===== src/rtl/if_prefetch_queue_if.sv =====
// Fetch-stage bundle for if_prefetch_queue: the redirect/stall/decode side
// plus the single-word read channel to the shared RAM port.
// master: the prefetch queue itself. slave: the surrounding pipeline and RAM.
interface if_prefetch_queue_if #(
    parameter int ADDR_W = 32,
    parameter int INST_W = 32,
    parameter int DEPTH  = 4
);
    localparam int CNT_W = $clog2(DEPTH + 1);

    logic              rdy;
    logic              redirect_i;
    logic [ADDR_W-1:0] redirect_pc_i;
    logic              stall_i;
    logic              valid_o;
    logic [ADDR_W-1:0] pc_o;
    logic [INST_W-1:0] inst_o;
    logic [CNT_W-1:0]  count_o;
    logic              ram_re_o;
    logic [ADDR_W-1:0] ram_addr_o;
    logic              ram_busy_i;
    logic              ram_done_i;
    logic [INST_W-1:0] ram_data_i;

    modport master (
        input  rdy,
        input  redirect_i,
        input  redirect_pc_i,
        input  stall_i,
        output valid_o,
        output pc_o,
        output inst_o,
        output count_o,
        output ram_re_o,
        output ram_addr_o,
        input  ram_busy_i,
        input  ram_done_i,
        input  ram_data_i
    );

    modport slave (
        output rdy,
        output redirect_i,
        output redirect_pc_i,
        output stall_i,
        input  valid_o,
        input  pc_o,
        input  inst_o,
        input  count_o,
        input  ram_re_o,
        input  ram_addr_o,
        output ram_busy_i,
        output ram_done_i,
        output ram_data_i
    );
endinterface


===== src/rtl/if_prefetch_queue.sv =====
// Instruction-fetch stage with a DEPTH-entry prefetch queue.
// Issues sequential single-word reads (one in flight at a time), queues the
// returned {pc, inst} pairs and presents one instruction per cycle to decode.
// A redirect flushes the queue and discards any read still in flight.
// Optional feature: define IFQ_BYPASS_EN to let a returning read go straight
// into the output register when the queue is empty and decode is not stalled.
module if_prefetch_queue #(
    parameter int                ADDR_W   = 32,
    parameter int                INST_W   = 32,
    parameter int                DEPTH    = 4,
    parameter logic [ADDR_W-1:0] RESET_PC = '0
) (
    input  logic              clk,
    input  logic              rst,
    if_prefetch_queue_if.master io_fetch
);
    localparam int              PTR_W   = $clog2(DEPTH);
    localparam int              CNT_W   = $clog2(DEPTH + 1);
    localparam logic [CNT_W-1:0] L_DEPTH = CNT_W'(DEPTH);
    localparam logic [ADDR_W-1:0] PC_STEP = ADDR_W'(4);

    typedef enum logic [1:0] {
        S_IDLE,
        S_WAIT,
        S_DISCARD
    } state_t;

    state_t            r_state;
    state_t            w_nextState;

    logic [ADDR_W-1:0] r_fetchPc;
    logic [ADDR_W-1:0] r_reqPc;

    logic [ADDR_W-1:0] r_memPc   [DEPTH];
    logic [INST_W-1:0] r_memInst [DEPTH];
    logic [PTR_W-1:0]  r_rdPtr;
    logic [PTR_W-1:0]  r_wrPtr;
    logic [CNT_W-1:0]  r_count;

    logic              r_valid;
    logic [ADDR_W-1:0] r_pc;
    logic [INST_W-1:0] r_inst;

    logic              w_empty;
    logic              w_full;
    logic              w_issue;
    logic              w_waitDone;
    logic              w_bypass;
    logic              w_push;
    logic              w_pop;

    // Control decode and next-state: issue gating, push/pop/bypass and FSM moves
    always_comb begin
        w_nextState = r_state;
        w_empty     = (r_count == '0);
        w_full      = (r_count == L_DEPTH);
        w_issue     = io_fetch.rdy & ~rst & (r_state == S_IDLE) & ~w_full
                      & ~io_fetch.ram_busy_i & ~io_fetch.redirect_i;
        w_waitDone  = (r_state == S_WAIT) & io_fetch.ram_done_i & ~io_fetch.redirect_i;
`ifdef IFQ_BYPASS_EN
        w_bypass    = w_waitDone & w_empty & ~io_fetch.stall_i;
`else
        w_bypass    = 1'b0;
`endif
        w_push      = w_waitDone & ~w_bypass;
        w_pop       = ~io_fetch.redirect_i & ~io_fetch.stall_i & ~w_empty;

        case (r_state)
            S_IDLE: begin
                if (w_issue) begin
                    w_nextState = S_WAIT;
                end
            end
            S_WAIT: begin
                if (io_fetch.redirect_i) begin
                    w_nextState = io_fetch.ram_done_i ? S_IDLE : S_DISCARD;
                end else if (io_fetch.ram_done_i) begin
                    w_nextState = S_IDLE;
                end
            end
            S_DISCARD: begin
                if (io_fetch.ram_done_i) begin
                    w_nextState = S_IDLE;
                end
            end
            default: begin
                w_nextState = S_IDLE;
            end
        endcase
    end

    // FSM state register; frozen while rdy is low
    always_ff @(posedge clk) begin
        if (rst) begin
            r_state <= S_IDLE;
        end else if (io_fetch.rdy) begin
            r_state <= w_nextState;
        end
    end

    // Fetch PC advances on every issued read and jumps on redirect
    always_ff @(posedge clk) begin
        if (rst) begin
            r_fetchPc <= RESET_PC;
            r_reqPc   <= '0;
        end else if (io_fetch.rdy) begin
            if (io_fetch.redirect_i) begin
                r_fetchPc <= io_fetch.redirect_pc_i;
            end else if (w_issue) begin
                r_reqPc   <= r_fetchPc;
                r_fetchPc <= r_fetchPc + PC_STEP;
            end
        end
    end

    // Queue storage; written only when a returned read is kept
    always_ff @(posedge clk) begin
        if (io_fetch.rdy && !rst && w_push) begin
            r_memPc[r_wrPtr]   <= r_reqPc;
            r_memInst[r_wrPtr] <= io_fetch.ram_data_i;
        end
    end

    // Queue pointers and occupancy; redirect empties the queue
    always_ff @(posedge clk) begin
        if (rst) begin
            r_rdPtr <= '0;
            r_wrPtr <= '0;
            r_count <= '0;
        end else if (io_fetch.rdy) begin
            if (io_fetch.redirect_i) begin
                r_rdPtr <= '0;
                r_wrPtr <= '0;
                r_count <= '0;
            end else begin
                if (w_push) begin
                    r_wrPtr <= r_wrPtr + PTR_W'(1);
                end
                if (w_pop) begin
                    r_rdPtr <= r_rdPtr + PTR_W'(1);
                end
                if (w_push && !w_pop) begin
                    r_count <= r_count + CNT_W'(1);
                end else if (!w_push && w_pop) begin
                    r_count <= r_count - CNT_W'(1);
                end
            end
        end
    end

    // Output register: bubble on redirect, hold on stall, else pop/bypass/bubble
    always_ff @(posedge clk) begin
        if (rst) begin
            r_valid <= 1'b0;
            r_pc    <= '0;
            r_inst  <= '0;
        end else if (io_fetch.rdy) begin
            if (io_fetch.redirect_i) begin
                r_valid <= 1'b0;
                r_pc    <= '0;
                r_inst  <= '0;
            end else if (!io_fetch.stall_i) begin
                if (!w_empty) begin
                    r_valid <= 1'b1;
                    r_pc    <= r_memPc[r_rdPtr];
                    r_inst  <= r_memInst[r_rdPtr];
                end else if (w_bypass) begin
                    r_valid <= 1'b1;
                    r_pc    <= r_reqPc;
                    r_inst  <= io_fetch.ram_data_i;
                end else begin
                    r_valid <= 1'b0;
                    r_pc    <= '0;
                    r_inst  <= '0;
                end
            end
        end
    end

    assign io_fetch.valid_o    = r_valid;
    assign io_fetch.pc_o       = r_pc;
    assign io_fetch.inst_o     = r_inst;
    assign io_fetch.count_o    = r_count;
    assign io_fetch.ram_re_o   = w_issue;
    assign io_fetch.ram_addr_o = r_fetchPc;
endmodule


===== src/flat_wrapper.sv =====
// flat-port wrapper written by rule: the top's interface ports become plain ports
module if_prefetch_queue_flat 
#(
    parameter int                ADDR_W   = 32,
    parameter int                INST_W   = 32,
    parameter int                DEPTH    = 4,
    parameter logic [ADDR_W-1:0] RESET_PC = '0
)
  (clk, rst, io_fetch_rdy, io_fetch_redirect_i, io_fetch_redirect_pc_i, io_fetch_stall_i, io_fetch_valid_o, io_fetch_pc_o, io_fetch_inst_o, io_fetch_count_o, io_fetch_ram_re_o, io_fetch_ram_addr_o, io_fetch_ram_busy_i, io_fetch_ram_done_i, io_fetch_ram_data_i);
  if_prefetch_queue_if #(.ADDR_W(ADDR_W), .INST_W(INST_W), .DEPTH(DEPTH)) io_fetch_i ();
  input  logic clk;
  input  logic rst;
  input wire logic [$bits(io_fetch_i.rdy)-1:0] io_fetch_rdy;
  input wire logic [$bits(io_fetch_i.redirect_i)-1:0] io_fetch_redirect_i;
  input wire logic [$bits(io_fetch_i.redirect_pc_i)-1:0] io_fetch_redirect_pc_i;
  input wire logic [$bits(io_fetch_i.stall_i)-1:0] io_fetch_stall_i;
  output wire logic [$bits(io_fetch_i.valid_o)-1:0] io_fetch_valid_o;
  output wire logic [$bits(io_fetch_i.pc_o)-1:0] io_fetch_pc_o;
  output wire logic [$bits(io_fetch_i.inst_o)-1:0] io_fetch_inst_o;
  output wire logic [$bits(io_fetch_i.count_o)-1:0] io_fetch_count_o;
  output wire logic [$bits(io_fetch_i.ram_re_o)-1:0] io_fetch_ram_re_o;
  output wire logic [$bits(io_fetch_i.ram_addr_o)-1:0] io_fetch_ram_addr_o;
  input wire logic [$bits(io_fetch_i.ram_busy_i)-1:0] io_fetch_ram_busy_i;
  input wire logic [$bits(io_fetch_i.ram_done_i)-1:0] io_fetch_ram_done_i;
  input wire logic [$bits(io_fetch_i.ram_data_i)-1:0] io_fetch_ram_data_i;
  assign io_fetch_i.rdy = io_fetch_rdy;
  assign io_fetch_i.redirect_i = io_fetch_redirect_i;
  assign io_fetch_i.redirect_pc_i = io_fetch_redirect_pc_i;
  assign io_fetch_i.stall_i = io_fetch_stall_i;
  assign io_fetch_valid_o = io_fetch_i.valid_o;
  assign io_fetch_pc_o = io_fetch_i.pc_o;
  assign io_fetch_inst_o = io_fetch_i.inst_o;
  assign io_fetch_count_o = io_fetch_i.count_o;
  assign io_fetch_ram_re_o = io_fetch_i.ram_re_o;
  assign io_fetch_ram_addr_o = io_fetch_i.ram_addr_o;
  assign io_fetch_i.ram_busy_i = io_fetch_ram_busy_i;
  assign io_fetch_i.ram_done_i = io_fetch_ram_done_i;
  assign io_fetch_i.ram_data_i = io_fetch_ram_data_i;
  if_prefetch_queue #(.ADDR_W(ADDR_W), .INST_W(INST_W), .DEPTH(DEPTH), .RESET_PC(RESET_PC)) u_core (.clk(clk), .rst(rst), .io_fetch(io_fetch_i));
endmodule

===== config.mk =====
export PLATFORM = ihp-sg13g2
export DESIGN_NAME = if_prefetch_queue_flat
export DESIGN_NICKNAME = d
export VERILOG_FILES = /design/src/rtl/if_prefetch_queue_if.sv /design/src/rtl/if_prefetch_queue.sv /design/src/flat_wrapper.sv
export SDC_FILE = /design/constraint.sdc
export NUM_CORES = 1
export LEC_CHECK = 0
export BUFFER_PORTS_ARGS = -buffer_cell sg13g2_buf_4
export CAP_MARGIN = 20
export CORE_UTILIZATION = 45
export DETAILED_ROUTE_END_ITERATION = 7
export GPL_TIMING_DRIVEN = 1
export MAX_ROUTING_LAYER = Metal4
export PLACE_DENSITY = 0.65
export SYNTH_ARGS = -nofsm -noshare
export SYNTH_HDL_FRONTEND = slang
export SYNTH_SLANG_ARGS = --single-unit

===== constraint.sdc =====
create_clock -name clk -period 1.5 [get_ports clk]
set_input_delay 0.15 -clock clk [delete_from_list [all_inputs] [get_ports clk]]
set_output_delay 0.15 -clock clk [all_outputs]
set_load 0.02 [all_outputs]

* After elaboration in Yosys (flattened, before gate mapping) *
Memories as Yosys holds them, arrays and structs flattened. A register that Yosys moved wholly into a read port is not among the register bits.
Index checks and enable logic that the tools add are counted.

word-level totals
  logic and storage cells = 85
  bits of input ports = 71
  register bits = 138
  memories = 2
  RAM bits = 256

cells by class
  equal/unequal tests = 5
  add/sub/neg operators = 5
  reductions and logical operators = 20
  bitwise gates (word level) = 15
  muxes and demuxes = 29

memories
  name              depth  width  rd ports  clocked after Yosys merged registers in  wr ports  RTL line                 source
  u_core.r_memInst  4      32     1         1                                        1         if_prefetch_queue.sv:35  logic [INST_W-1:0] r_memInst [DEPTH];
  u_core.r_memPc    4      32     1         1                                        1         if_prefetch_queue.sv:34  logic [ADDR_W-1:0] r_memPc [DEPTH];

operators by type and width
  cell                                               count
  2-to-1 mux 32 bit                                  8
  adder 32 x 3 -> 32 bit (second input constant)     1
  2-to-1 mux 2 bit                                   12
  AND reduction 2 bit                                6
  bitwise AND 1 bit                                  9
  2-to-1 mux 3 bit                                   3
  NOT 1 bit                                          6
  one-hot mux 2 bit (3 select lines)                 1
  nonzero test 2 bit                                 3
  2-to-1 mux 1 bit                                   5
  adder 2 x 1 -> 2 bit (second input constant)       2
  logical AND 1 bit                                  4
  inequality test 2 bit (second input constant)      2
  adder 3 x 1 -> 3 bit (second input constant)       1
  == test 3 bit (second input constant)              1
  zero test 1 bit                                    3
  zero test 3 bit                                    1
  AND reduction 3 bit                                1
  nonzero test 3 bit                                 1
  subtractor 3 x 1 -> 3 bit (second input constant)  1
  == test 2 x 1 -> 1 bit (second input constant)     1
  == test 2 bit (second input constant)              1
  zero test 2 bit                                    1

* Logic depth before layout (Yosys ltp) *
Gate-level depths: netlist of run 1.

  depth in word-level cells = 8
  depth in mapped cells = 10
  gate-level depth less buffers = 6

* Least setup slack after synthesis of run 1 *
Ideal clock, no wire load.

  kind = flip-flop to flip-flop
  start = register u_core.r_fetchPc[11], in the netlist u_core.io_fetch.ram_addr_o[11]
  end = register u_core.r_fetchPc[20], in the netlist u_core.io_fetch.ram_addr_o[20]
  path slack = 0.175 ns
  required time = 1.382 ns
  stages on the path, launching flop included = 8
  clock period less this slack = 1.325 ns
  data arrival time = 1.207 ns
  cell sequence = dfrbpq_1 > buf_8 > nand4_1 > nor4_2 > buf_2 > nand4_1 > a221oi_1 > a21o_1

on the way
  word-level cells in the longest chain between the ends = 3

RTL lines
  element                 RTL line                  source
  from (decl)             if_prefetch_queue.sv:31   logic [ADDR_W-1:0] r_fetchPc;
  from (signal assigned)  if_prefetch_queue.sv:108  r_fetchPc <= io_fetch.redirect_pc_i;
  from (signal assigned)  if_prefetch_queue.sv:111  r_fetchPc <= r_fetchPc + PC_STEP;
  adder 32 x 3 -> 32 bit  if_prefetch_queue.sv:111
  2-to-1 mux 32 bit       if_prefetch_queue.sv:109  end else if (w_issue) begin
  2-to-1 mux 32 bit       if_prefetch_queue.sv:107  if (io_fetch.redirect_i) begin

Every way passes these cells. The select of a mux whose other input is x is not followed.
A chain may end at the register's enable or synchronous reset.

* Final worst setup path of run 1 *
  start = register u_core.r_state[0]
  end = register u_core.r_wrPtr[0]

on the way
  word-level cells in the longest chain between the ends = 5

RTL lines
  element                          RTL line                  source
  from (decl)                      if_prefetch_queue.sv:28   state_t r_state;
  from (signal assigned)           if_prefetch_queue.sv:97   r_state <= w_nextState;
  == test 2 x 1 -> 1 bit           if_prefetch_queue.sv:59   w_waitDone = (r_state == S_WAIT) & io_fetch.ram_done_i & ~io_fetch.redirect_i;
  bitwise AND 1 bit (2 in series)  if_prefetch_queue.sv:59
  nonzero test 2 bit (no line)     -
  AND reduction 2 bit (no line)    -
  to (signal assigned)             if_prefetch_queue.sv:137  r_wrPtr <= r_wrPtr + PTR_W'(1);
  to (decl)                        if_prefetch_queue.sv:37   logic [PTR_W-1:0] r_wrPtr;

Every way passes these cells.

==> flow_summary.json, run 1 <==
{
  "register_area_um2": 19400,
  "track_usage_pct": 12.33,
  "syn_area_um2": 32740,
  "drv_fanout": 0,
  "finalInstanceArea_um2": 42540,
  "layoutNonFillerInstCount": 2164,
  "path_clk_slew_ns": 0.03,
  "overflow": 0,
  "cap_violations": 0,
  "period_minus_slack_ns": 1.477,
  "start_util_pct": 45.96,
  "drt-initial-drc-count": 660,
  "die_h_um": 304.8,
  "htreeDepth": 3,
  "post-dp-hpwl_um": 49500,
  "clockPowerShare_pct": 36.7,
  "p_sw_share_pct": 14.84,
  "pre_cts_slack_ns": -0.2847,
  "hold_depth": 3,
  "cts_root_buffer": "buf_8",
  "grt_pass1_wl_um": 97880,
  "fillCellCount": 3477,
  "tapCellCount": 0,
  "total_leakage_power_nw": 2100,
  "seqPwrFrac_pct": 59.9,
  "crit_arrival_ns": 1.70,
  "routed_via_density": 5.782,
  "skew_ns": 0.01300,
  "ys_seq_elements": 396,
  "synth.avg_cell_area_um2": 23.49,
  "cts_sinks": 396,
  "cp-end-kind": "register",
  "max_slew_margin_pct": 87.96,
  "core-area_um2": 71250,
  "first_pass_iters": 5,
  "placedInstanceArea_um2": 38750,
  "area_growth_pct": 29.93,
  "max_freq_mhz": 677.2,
  "clk_path_buf_depth": 3,
  "power_switching_w": 0.003598,
  "cts_buffers": 59,
  "grt_max_degree": 9,
  "min_path_type": "input pin to register",
  "synth_warnings": 1,
  "final_nets": 2230,
  "grt_pass1_vias": 13340,
  "vias": 12510,
  "routed_wl_um": 64010,
  "drive_gt1_share_pct": 15.30,
  "dpl.cell_count": 2038,
  "io_buffers": 171,
  "design.die.area_um2": 92870,
  "dieWidth_um": 304.8,
  "mostFrequentLayoutCells": "396 x tiehi, 395 x dfrbpq_1, 258 x mux2_1",
  "routabilityCongestion": 0.6250,
  "antenna_found_initial": 0,
  "holdWs_ns": 0.04082,
  "slew_violations": 0,
  "postLayoutCoreUtil_pct": 59.71,
  "path_max_fanout": 5,
  "run_status": "finished, final reports clean",
  "post-route-period-util_pct": 98.45,
  "insertion_delay_ns": 0.34,
  "peakVddDrop_uv": 6430,
  "drc_errors": 0,
  "criticalPathCategory": "register to register",
  "route.detailed.wl_per_inst_um": 29.58,
  "netlist_instances": 1394,
  "num_rows": 70,
  "io_pins": 172,
  "tightest_slew_ns": 0.3019,
  "fin_ws_ns": 0.02332,
  "hold_viol_final": 0,
  "power_frac_comb_pct": 3.5,
  "powerDensity_nw_per_um2": 569.9,
  "start_kind": "register",
  "required_ns": 1.72,
  "setup_viol": 0,
  "worstRegToRegCells": 14,
  "ant_nets": 0,
  "final_common_cell": "tiehi",
  "rsz0062_at_grt": "true",
  "netlist-cell-type-count": 33,
  "tritoncts": "done",
  "antennaDiodeCount": 0,
  "intPower_w": 0.02064,
  "multiInputGateArea_um2": 11970,
  "synth-seq-area-share_pct": 59.25
}
-- routing by layer --
layer / up-vias / routed length (µm) / track usage [%]
Metal3: 218 / 27210 / 13.80
Metal1: 6590 / - / -
Metal5: - / 0 / -
Metal2: 5705 / 35370 / 22.77
Metal4: 0 / 1437 / 0.04576
-- sequential cells by signal, summed over array words and instances (netlist names), named ones only --
| signal | flops |
|---|---|
| u_core.r_memInst | 128 |
| u_core.r_memPc | 128 |
| u_core.io_fetch.inst_o | 32 |
| u_core.io_fetch.pc_o | 32 |
| u_core.io_fetch.ram_addr_o | 32 |
| u_core.r_reqPc | 32 |
| u_core.io_fetch.count_o | 3 |
| u_core.r_rdPtr | 2 |
| u_core.r_state | 2 |
| u_core.r_wrPtr | 2 |
| u_core.io_fetch.valid_o | 1 |
-- logic make-up (layout without fill, tap and decap cells) --
family,count (synthesis),after routing,share of synthesized area (%)
DFF,396,396,59.25
muxes,322,322,21.75
and+or+nand+nor,313,313,8.052
AOI/OAI and AO/OA,215,215,6.657
buffers and inverters,146,521,4.228
other,1,396,0.02217
xor gates and xnor gates,1,1,0.04433
-- final timing paths --
path / slack, ns / end / start
worst max-delay path: 0.02 / u_core.r_wrPtr[0]$_SDFFE_PP0P_ / u_core.r_state[0]$_SDFFE_PP0P_
worst min-delay path: 0.04 / u_core.io_fetch.ram_addr_o[21]$_SDFFE_PP0P_ / io_fetch_redirect_pc_i[21]
worst max register to register: 0.02 / u_core.r_wrPtr[0]$_SDFFE_PP0P_ / u_core.r_state[0]$_SDFFE_PP0P_
worst min register to register: 0.31 / u_core.r_memPc[3][20]$_DFFE_PP_ / u_core.r_memPc[3][20]$_DFFE_PP_
-- power by group through the flow --
| stage | logic (W) | registers, W | clock network [W] |
|---|---|---|---|
| after floorplan | 0.000388 | 0.0146 | 0 |
| after global placement | 0.000752 | 0.0146 | 0 |
| after detailed placement | 0.000757 | 0.0146 | 0 |
| after CTS | 0.000825 | 0.0145 | 0.00898 |
| after global routing | 0.000933 | 0.0145 | 0.00934 |
| final | 0.000845 | 0.0145 | 0.00889 |
-- cell type report --
cell class,count,share of cell area (%)
Sequential cell,396,45.60
Multi-Input combinational cell,851,28.15
Timing Repair Buffer,429,12.65
Tie cell,396,6.755
Clock buffer,65,6.470
Inverter,26,0.3454
Clock inverter,1,0.02559
-- critical path, cell delays in order, from the launching register on --
cell and delay (ns):
dfrbpq_2 0.20, nand3b_1 0.14, or2_1 0.19, buf_1 0.09, buf_2 0.07, buf_2 0.07, buf_1 0.06, buf_1 0.06
buf_1 0.06, buf_1 0.06, buf_1 0.06, buf_1 0.06, buf_1 0.06, mux2_1 0.13, nor2_2 0.05
-- cell usage after synthesis --
master / count / share of area, %
nand2b_1: 6 / 0.17
or4_1: 2 / 0.089
or2_1: 17 / 0.47
buf_4: 13 / 0.58
nor2b_1: 2 / 0.055
nand2_1: 90 / 2.0
and3_1: 6 / 0.23
nor4_1: 9 / 0.30
tiehi: 1 / 0.022
dfrbpq_1: 396 / 59
nand3b_1: 3 / 0.12
and4_1: 4 / 0.18
buf_2: 26 / 0.72
nor2_1: 98 / 2.2
or3_1: 1 / 0.039
and2_1: 12 / 0.33
o21ai_1: 39 / 1.1
a21o_1: 10 / 0.39
mux4_1: 64 / 7.4
buf_8: 14 / 1.0
nor3_1: 28 / 0.78
inv_2: 1 / 0.022
a22oi_1: 81 / 2.7
buf_1: 67 / 1.5
nand3_1: 18 / 0.50
inv_1: 25 / 0.42
xnor2_1: 1 / 0.044
nand4_1: 15 / 0.50
nor4_2: 2 / 0.13
mux2_1: 258 / 14
a221oi_1: 8 / 0.35
a21oi_2: 1 / 0.044
a21oi_1: 76 / 2.1
-- repair_timing --
item,in CTS,in global routing
pin swaps,4,7
setup endpoints to repair,64,225
endpoints found under the hold margin,129,1
hold buffers,37,1
setup buffers,15,8
gates resized for setup,11,22
-- metrics by stage --
| step | TNS [ns] | power [W] |
|---|---|---|
| 3_3_place_gp | -2.664 | 0.01538 |
| 5_1_grt | -7.403 | 0.02479 |
| 6_report | 0 | 0.02424 |
| 4_1_cts | 0 | 0.02431 |
| 3_5_place_dp | -7.675 | 0.01539 |
| 2_1_floorplan | 0 | 0.01503 |
(Power assumes the default switching activity.)
==> run 2, diff against run 1 <==
- BUFFER_PORTS_ARGS: -buffer_cell sg13g2_buf_4 -> not set
- DONT_BUFFER_PORTS: not set -> 1
- PLACE_DENSITY: 0.65 -> not set
==> flow_summary.json, run 2 (synthesis results as in run 1) <==
{
  "dpl.cell_count": 1828,
  "reg_top3": "u_core.r_memInst (128), u_core.r_memPc (128)",
  "track_usage_pct": 12.24,
  "grt_pass1_vias": 12740,
  "required_ns": 1.73,
  "power_w": 0.02412,
  "io_pins": 172,
  "start_util_pct": 45.96,
  "fin_setup_tns_ns": 0,
  "dieWidth_um": 304.8,
  "area_growth_pct": 22.14,
  "routed_wl_um": 64660,
  "power_frac_comb_pct": 2.9,
  "overflow": 0,
  "design.die.area_um2": 92870,
  "period_minus_slack_ns": 1.426,
  "tapCellCount": 0,
  "skew_ns": 0.006669,
  "antenna_found_initial": 0,
  "path_cells": "nand2b_2 -> or4_1 -> or2_2 -> buf_2 -> buf_1 -> a21oi_1 -> dlygate4sd3_1",
  "clk_path_buf_depth": 3,
  "seqPwrFrac_pct": 60.2,
  "htreeDepth": 3,
  "drc_errors": 0,
  "cts_root_buffer": "buf_8",
  "vias": 12140,
  "cap_violations": 0,
  "drt-initial-drc-count": 756,
  "post-dp-hpwl_um": 46860,
  "max_slew_margin_pct": 68.60,
  "cp-end-kind": "register",
  "routabilityCongestion": 0.6101,
  "grt_max_degree": 148,
  "placedInstanceArea_um2": 35940,
  "insertion_delay_ns": 0.35,
  "crit_arrival_ns": 1.66,
  "first_pass_iters": 4,
  "path_max_fanout": 5,
  "grt_pass1_wl_um": 96130,
  "tritoncts": "done",
  "holdWs_ns": 0.01619,
  "min_path_type": "input pin to register",
  "core-area_um2": 71250,
  "multiInputGateArea_um2": 11990,
  "final_common_cell": "tiehi",
  "power_switching_w": 0.003578,
  "tightest_slew_ns": 0.7873,
  "finalInstanceArea_um2": 39990,
  "criticalPathCategory": "register to register",
  "drv_fanout": 3,
  "register_area_um2": 19400,
  "route.detailed.wl_per_inst_um": 32.79,
  "peakVddDrop_uv": 11560,
  "num_rows": 70,
  "die_h_um": 304.8,
  "fillCellCount": 3577,
  "start_kind": "register",
  "powerDensity_nw_per_um2": 603.1,
  "violations": "fanout limit",
  "hold_viol_final": 0,
  "post-route-period-util_pct": 95.10,
  "slew_violations": 0,
  "routed_via_density": 6.158,
  "max_freq_mhz": 701.0,
  "max_stage_delay_ns": 0.37,
  "run_status": "complete, but fails checks",
  "rsz0062_at_grt": "false",
  "cts_buffers": 59,
  "drive_gt1_share_pct": 7.404,
  "final_nets": 2038,
  "io_buffers": 0,
  "cts_sinks": 396,
  "layoutNonFillerInstCount": 1972,
  "ant_nets": 0,
  "setup_viol": 0,
  "slowest_stage": "dlygate4sd3_1",
  "path_clk_slew_ns": 0.03,
  "p_sw_share_pct": 14.83,
  "clockPowerShare_pct": 36.9,
  "mostFrequentLayoutCells": "396 x tiehi, 395 x dfrbpq_1, 258 x mux2_1",
  "intPower_w": 0.02054,
  "total_leakage_power_nw": 2219,
  "antennaDiodeCount": 0
}
run 2: changes by cell type in the layout (fill, tap and decap cells not counted), sizes merged:
cell,before,now
buf,456,233
dlygate4sd3,38,69
run 2: what timing repair did:
| item | in CTS | in global routing |
|---|---|---|
| endpoints found under the hold margin | 250 | 95 |
| gates resized for setup | 2 | 12 |
| endpoints found under the setup margin | 1 | 100 |
| setup buffers | 2 | 3 |
| hold buffers | 55 | 15 |
| pin swaps | 1 | 1 |
run 2: routing by layer:
metal | GRT usage (%) | up-vias | part of all wire (%) | wire [µm]
Metal1 | - | 6200 | - | -
Metal2 | 21.66 | 5636 | 52 | 33740
Metal3 | 14.06 | 308 | 44 | 28170
Metal4 | 0.5125 | 0 | 4.2 | 2744
Metal5 | - | - | 0 | 0
run 2: worst paths after layout:
| check | start | endpoint | slack [ns] | cells past startpoint |
|---|---|---|---|---|
| max reg2reg | u_core.r_state[0]$_SDFFE_PP0P_ | u_core.r_state[0]$_SDFFE_PP0P_ | 0.07 | 7 |
| min reg2reg | u_core.r_memPc[3][31]$_DFFE_PP_ | u_core.r_memPc[3][31]$_DFFE_PP_ | 0.31 | 1 |
| max | u_core.r_state[0]$_SDFFE_PP0P_ | u_core.r_state[0]$_SDFFE_PP0P_ | 0.07 | 7 |
| min | io_fetch_redirect_i | u_core.io_fetch.ram_addr_o[22]$_SDFFE_PP0P_ | 0.02 | 3 |
run 2: area by class of cell:
class	count	share of cell area (%)
Multi-Input combinational cell	851	29.98
Sequential cell	396	48.51
Inverter	26	0.3584
Clock buffer	65	6.882
Tie cell	396	7.186
Clock inverter	1	0.02722
Timing Repair Buffer	237	7.059
run 2: worst max-delay path, delay by kind of cell, from the launching register on:
family	cells	cell delay [ns]
AND/OR/NAND/NOR	3	0.48
AO/OA/AOI/OAI	1	0.07
buffers and inverters	3	0.56
flip-flops	1	0.20
run 2: metrics by stage:
stage / util, % / worst slack, ns
after floorplan: - / 0.1750
after global placement: 50.44 / 0.06808
after detailed placement: 50.44 / 0.02306
after CTS: 55.62 / 0.01469
after global routing: 56.13 / 0.008446
final: 56.13 / 0.07351
run 2: power by group through the flow:
stage | Combinational [W] | Clock [W] | Sequential (W)
after floorplan | 0.000388 | 0 | 0.0146
after global placement | 0.000484 | 0 | 0.0146
after detailed placement | 0.000489 | 0 | 0.0146
after CTS | 0.000613 | 0.00901 | 0.0145
after global routing | 0.000778 | 0.00940 | 0.0145
final | 0.000702 | 0.00891 | 0.0145
==> run 3, diff against run 2 <==
- ABC_AREA: not set -> 1
- CAP_MARGIN: 20 -> not set
==> flow_summary.json, run 3 <==
{
  "vias": 14920,
  "synth-seq-area-share_pct": 59.04,
  "fillCellCount": 3937,
  "cts_buffers": 59,
  "cts_root_buffer": "buf_8",
  "busiest_layer": "Metal2",
  "drv_fanout": 1,
  "max_stage_delay_ns": 0.19,
  "slew_violations": 0,
  "criticalPathCategory": "register to register",
  "first_pass_iters": 5,
  "synth_warnings": 1,
  "total_leakage_power_nw": 2155,
  "antennaDiodeCount": 0,
  "finalInstanceArea_um2": 41380,
  "fin_ws_ns": -0.5935,
  "mostFrequentLayoutCells": "520 x o21ai_1, 432 x nand2_1, 396 x tiehi",
  "grt_max_degree": 104,
  "peakVddDrop_uv": 13250,
  "placedInstanceArea_um2": 37230,
  "cp_num_buf_inv": 2,
  "skew_ns": 0.01025,
  "register_area_um2": 19410,
  "post-route-period-util_pct": 139.6,
  "multiInputGateArea_um2": 11430,
  "power_w": 0.02476,
  "netlist_instances": 2057,
  "synth_top_area_cell": "dfrbpq_1",
  "min_path_type": "input pin to register",
  "synth_top_area_share_pct": 59.04,
  "die_h_um": 305.2,
  "path_cells": "nand2_2 -> nor3_2 -> nand4_1 -> nor3_2 -> nand4_1 -> buf_2 -> nor3_2 -> nand4_1 -> nor3_2 -> nand4_1 -> nor3_2 -> buf_8 -> nand2_2 -> xnor2_1 -> o21ai_1 -> a21oi_1",
  "slowest_stage": "dfrbpq_2",
  "dieWidth_um": 305.2,
  "crit_arrival_ns": 2.32,
  "io_pins": 172,
  "grt_pass1_wl_um": 101800,
  "drt-initial-drc-count": 557,
  "cap_violations": 0,
  "routed_wl_um": 66230,
  "track_usage_pct": 12.52,
  "max_freq_mhz": 477.7,
  "tapCellCount": 0,
  "ys_seq_elements": 396,
  "htreeDepth": 3,
  "grt_util_metal2_pct": 20.62,
  "path_max_fanout": 5,
  "violations": "hold timing, fanout limit, setup timing",
  "io_buffers": 0,
  "design.die.area_um2": 93170,
  "route.detailed.wl_per_inst_um": 24.25,
  "required_ns": 1.72,
  "tritoncts": "done",
  "syn_area_um2": 32860,
  "hold_viol_final": 4,
  "path_delay_family": "simple AND/OR/NAND/NOR gates",
  "path_clk_slew_ns": 0.03,
  "num_rows": 71,
  "final_nets": 2797,
  "reg_top3": "u_core.r_memInst (128), u_core.r_memPc (128)",
  "synth.avg_cell_area_um2": 15.98,
  "post-dp-hpwl_um": 49080,
  "ant_nets": 0,
  "antenna_found_initial": 0,
  "use_metal4_pct": 0.09133,
  "drive_gt1_share_pct": 7.836,
  "synth_common_cells": "520 x o21ai_1, 436 x nand2_1, 396 x dfrbpq_1",
  "grt_use_metal3_pct": 15.96,
  "cts_sinks": 396,
  "cp-end-kind": "register",
  "tightest_slew_ns": 0.4100,
  "yosysMostFrequentCell": "o21ai_1",
  "synthFlopType": "dfrbpq_1",
  "core-area_um2": 72400,
  "powerDensity_nw_per_um2": 598.2,
  "routabilityCongestion": 0.6536,
  "final_common_cell": "o21ai_1",
  "netlist-cell-type-count": 29,
  "overflow": 0,
  "clk_path_buf_depth": 3,
  "max_slew_margin_pct": 83.65,
  "insertion_delay_ns": 0.35,
  "routed_via_density": 5.461,
  "start_util_pct": 45.39,
  "ys_top_cells_by_area": "dfrbpq_1 59%, o21ai_1 14%, nand2_1 9.6%",
  "setup_viol": 18,
  "drc_errors": 0,
  "start_kind": "register",
  "crit_top_cell": "nor3_2",
  "holdWs_ns": -0.04529,
  "rsz0062_at_grt": "true",
  "period_minus_slack_ns": 2.093,
  "area_growth_pct": 25.94,
  "run_status": "complete, but fails checks",
  "grt_pass1_vias": 15460
}
[run 3: cell count changes after synthesis, sizes merged, moves of 12 or more]
cell / previous run / this run
o21ai: 39 / 520
nand2: 90 / 438
mux2: 258 / 0
inv: 26 / 180
a21oi: 77 / 206
a22oi: 81 / 2
mux4: 64 / 0
buf: 120 / 152
nor3: 28 / 10
or2: 17 / 1
xnor2: 1 / 14
nor2: 98 / 86
[run 3: power by group]
group          total (W)  switching [W]  internal [W]
clock            0.00894        0.00311       0.00583
combinational    0.00113       0.000732      0.000393
sequential        0.0147      0.0000946        0.0146
[run 3: what timing repair did]
| item | CTS | global route |
|---|---|---|
| gates resized for setup | 16 | 49 |
| setup buffers | 29 | 8 |
| hold endpoints to repair | 230 | 92 |
| endpoints found under the setup margin | 48 | 139 |
| hold buffers | 45 | 15 |
| pin swaps | 8 | 17 |
[run 3: area by class of cell]
type,count,share of cell area (%)
clock buffer,65,6.651
clock inverter,1,0.02631
tie,396,6.945
sequential,396,46.90
multi-input combinational,1328,27.63
inverter,180,2.394
timing repair buffer,365,9.452
[run 3: worst paths after layout]
kind / cells after the start / slack [ns] / end / startpoint
setup / recovery: 16 / -0.59 / u_core.io_fetch.ram_addr_o[30]$_SDFFE_PP0P_ / u_core.io_fetch.ram_addr_o[3]$_SDFFE_PP0P_
hold / removal: 2 / -0.05 / u_core.io_fetch.count_o[0]$_SDFFE_PP0P_ / io_fetch_redirect_i
setup reg to reg: 16 / -0.59 / u_core.io_fetch.ram_addr_o[30]$_SDFFE_PP0P_ / u_core.io_fetch.ram_addr_o[3]$_SDFFE_PP0P_
hold reg to reg: 2 / 0.29 / u_core.r_memPc[2][11]$_DFFE_PP_ / u_core.r_memPc[2][11]$_DFFE_PP_
[run 3: cells by family after synthesis]
| kind of cell | Yosys count | share of synthesized area [%] |
|---|---|---|
| buffers and inverters | 332 | 6.433 |
| xor gates and xnor gates | 16 | 0.7068 |
| and+or+nand+nor | 563 | 12.84 |
| DFF | 396 | 59.04 |
| other | 1 | 0.02209 |
| AOI/OAI and AO/OA | 749 | 20.96 |
[run 3: stage by stage]
step / util (%) / std cells / setup TNS (ns) / setup slack, ns / hold slack, ns
global route: 57.16 / 2731 / -8.728 / -0.7969 / -0.09027
CTS: 56.59 / 2724 / -6.204 / -0.5885 / -0.1489
floorplan: - / 2452 / -5.356 / -0.7179 / 0.2605
global placement: 51.42 / 2590 / -4.476 / -0.5701 / 0.2396
detailed placement: 51.43 / 2591 / -5.054 / -0.5900 / 0.2527
finish: 57.16 / 2731 / -5.215 / -0.5935 / -0.04529
[run 3: metal layers]
metal / vias to the layer above / part of all wire (%) / routed length, µm
Metal2: 6634 / 51 / 33480
Metal1: 8057 / - / -
Metal5: - / 0 / 0
Metal3: 224 / 48 / 31610
Metal4: 0 / 1.7 / 1144
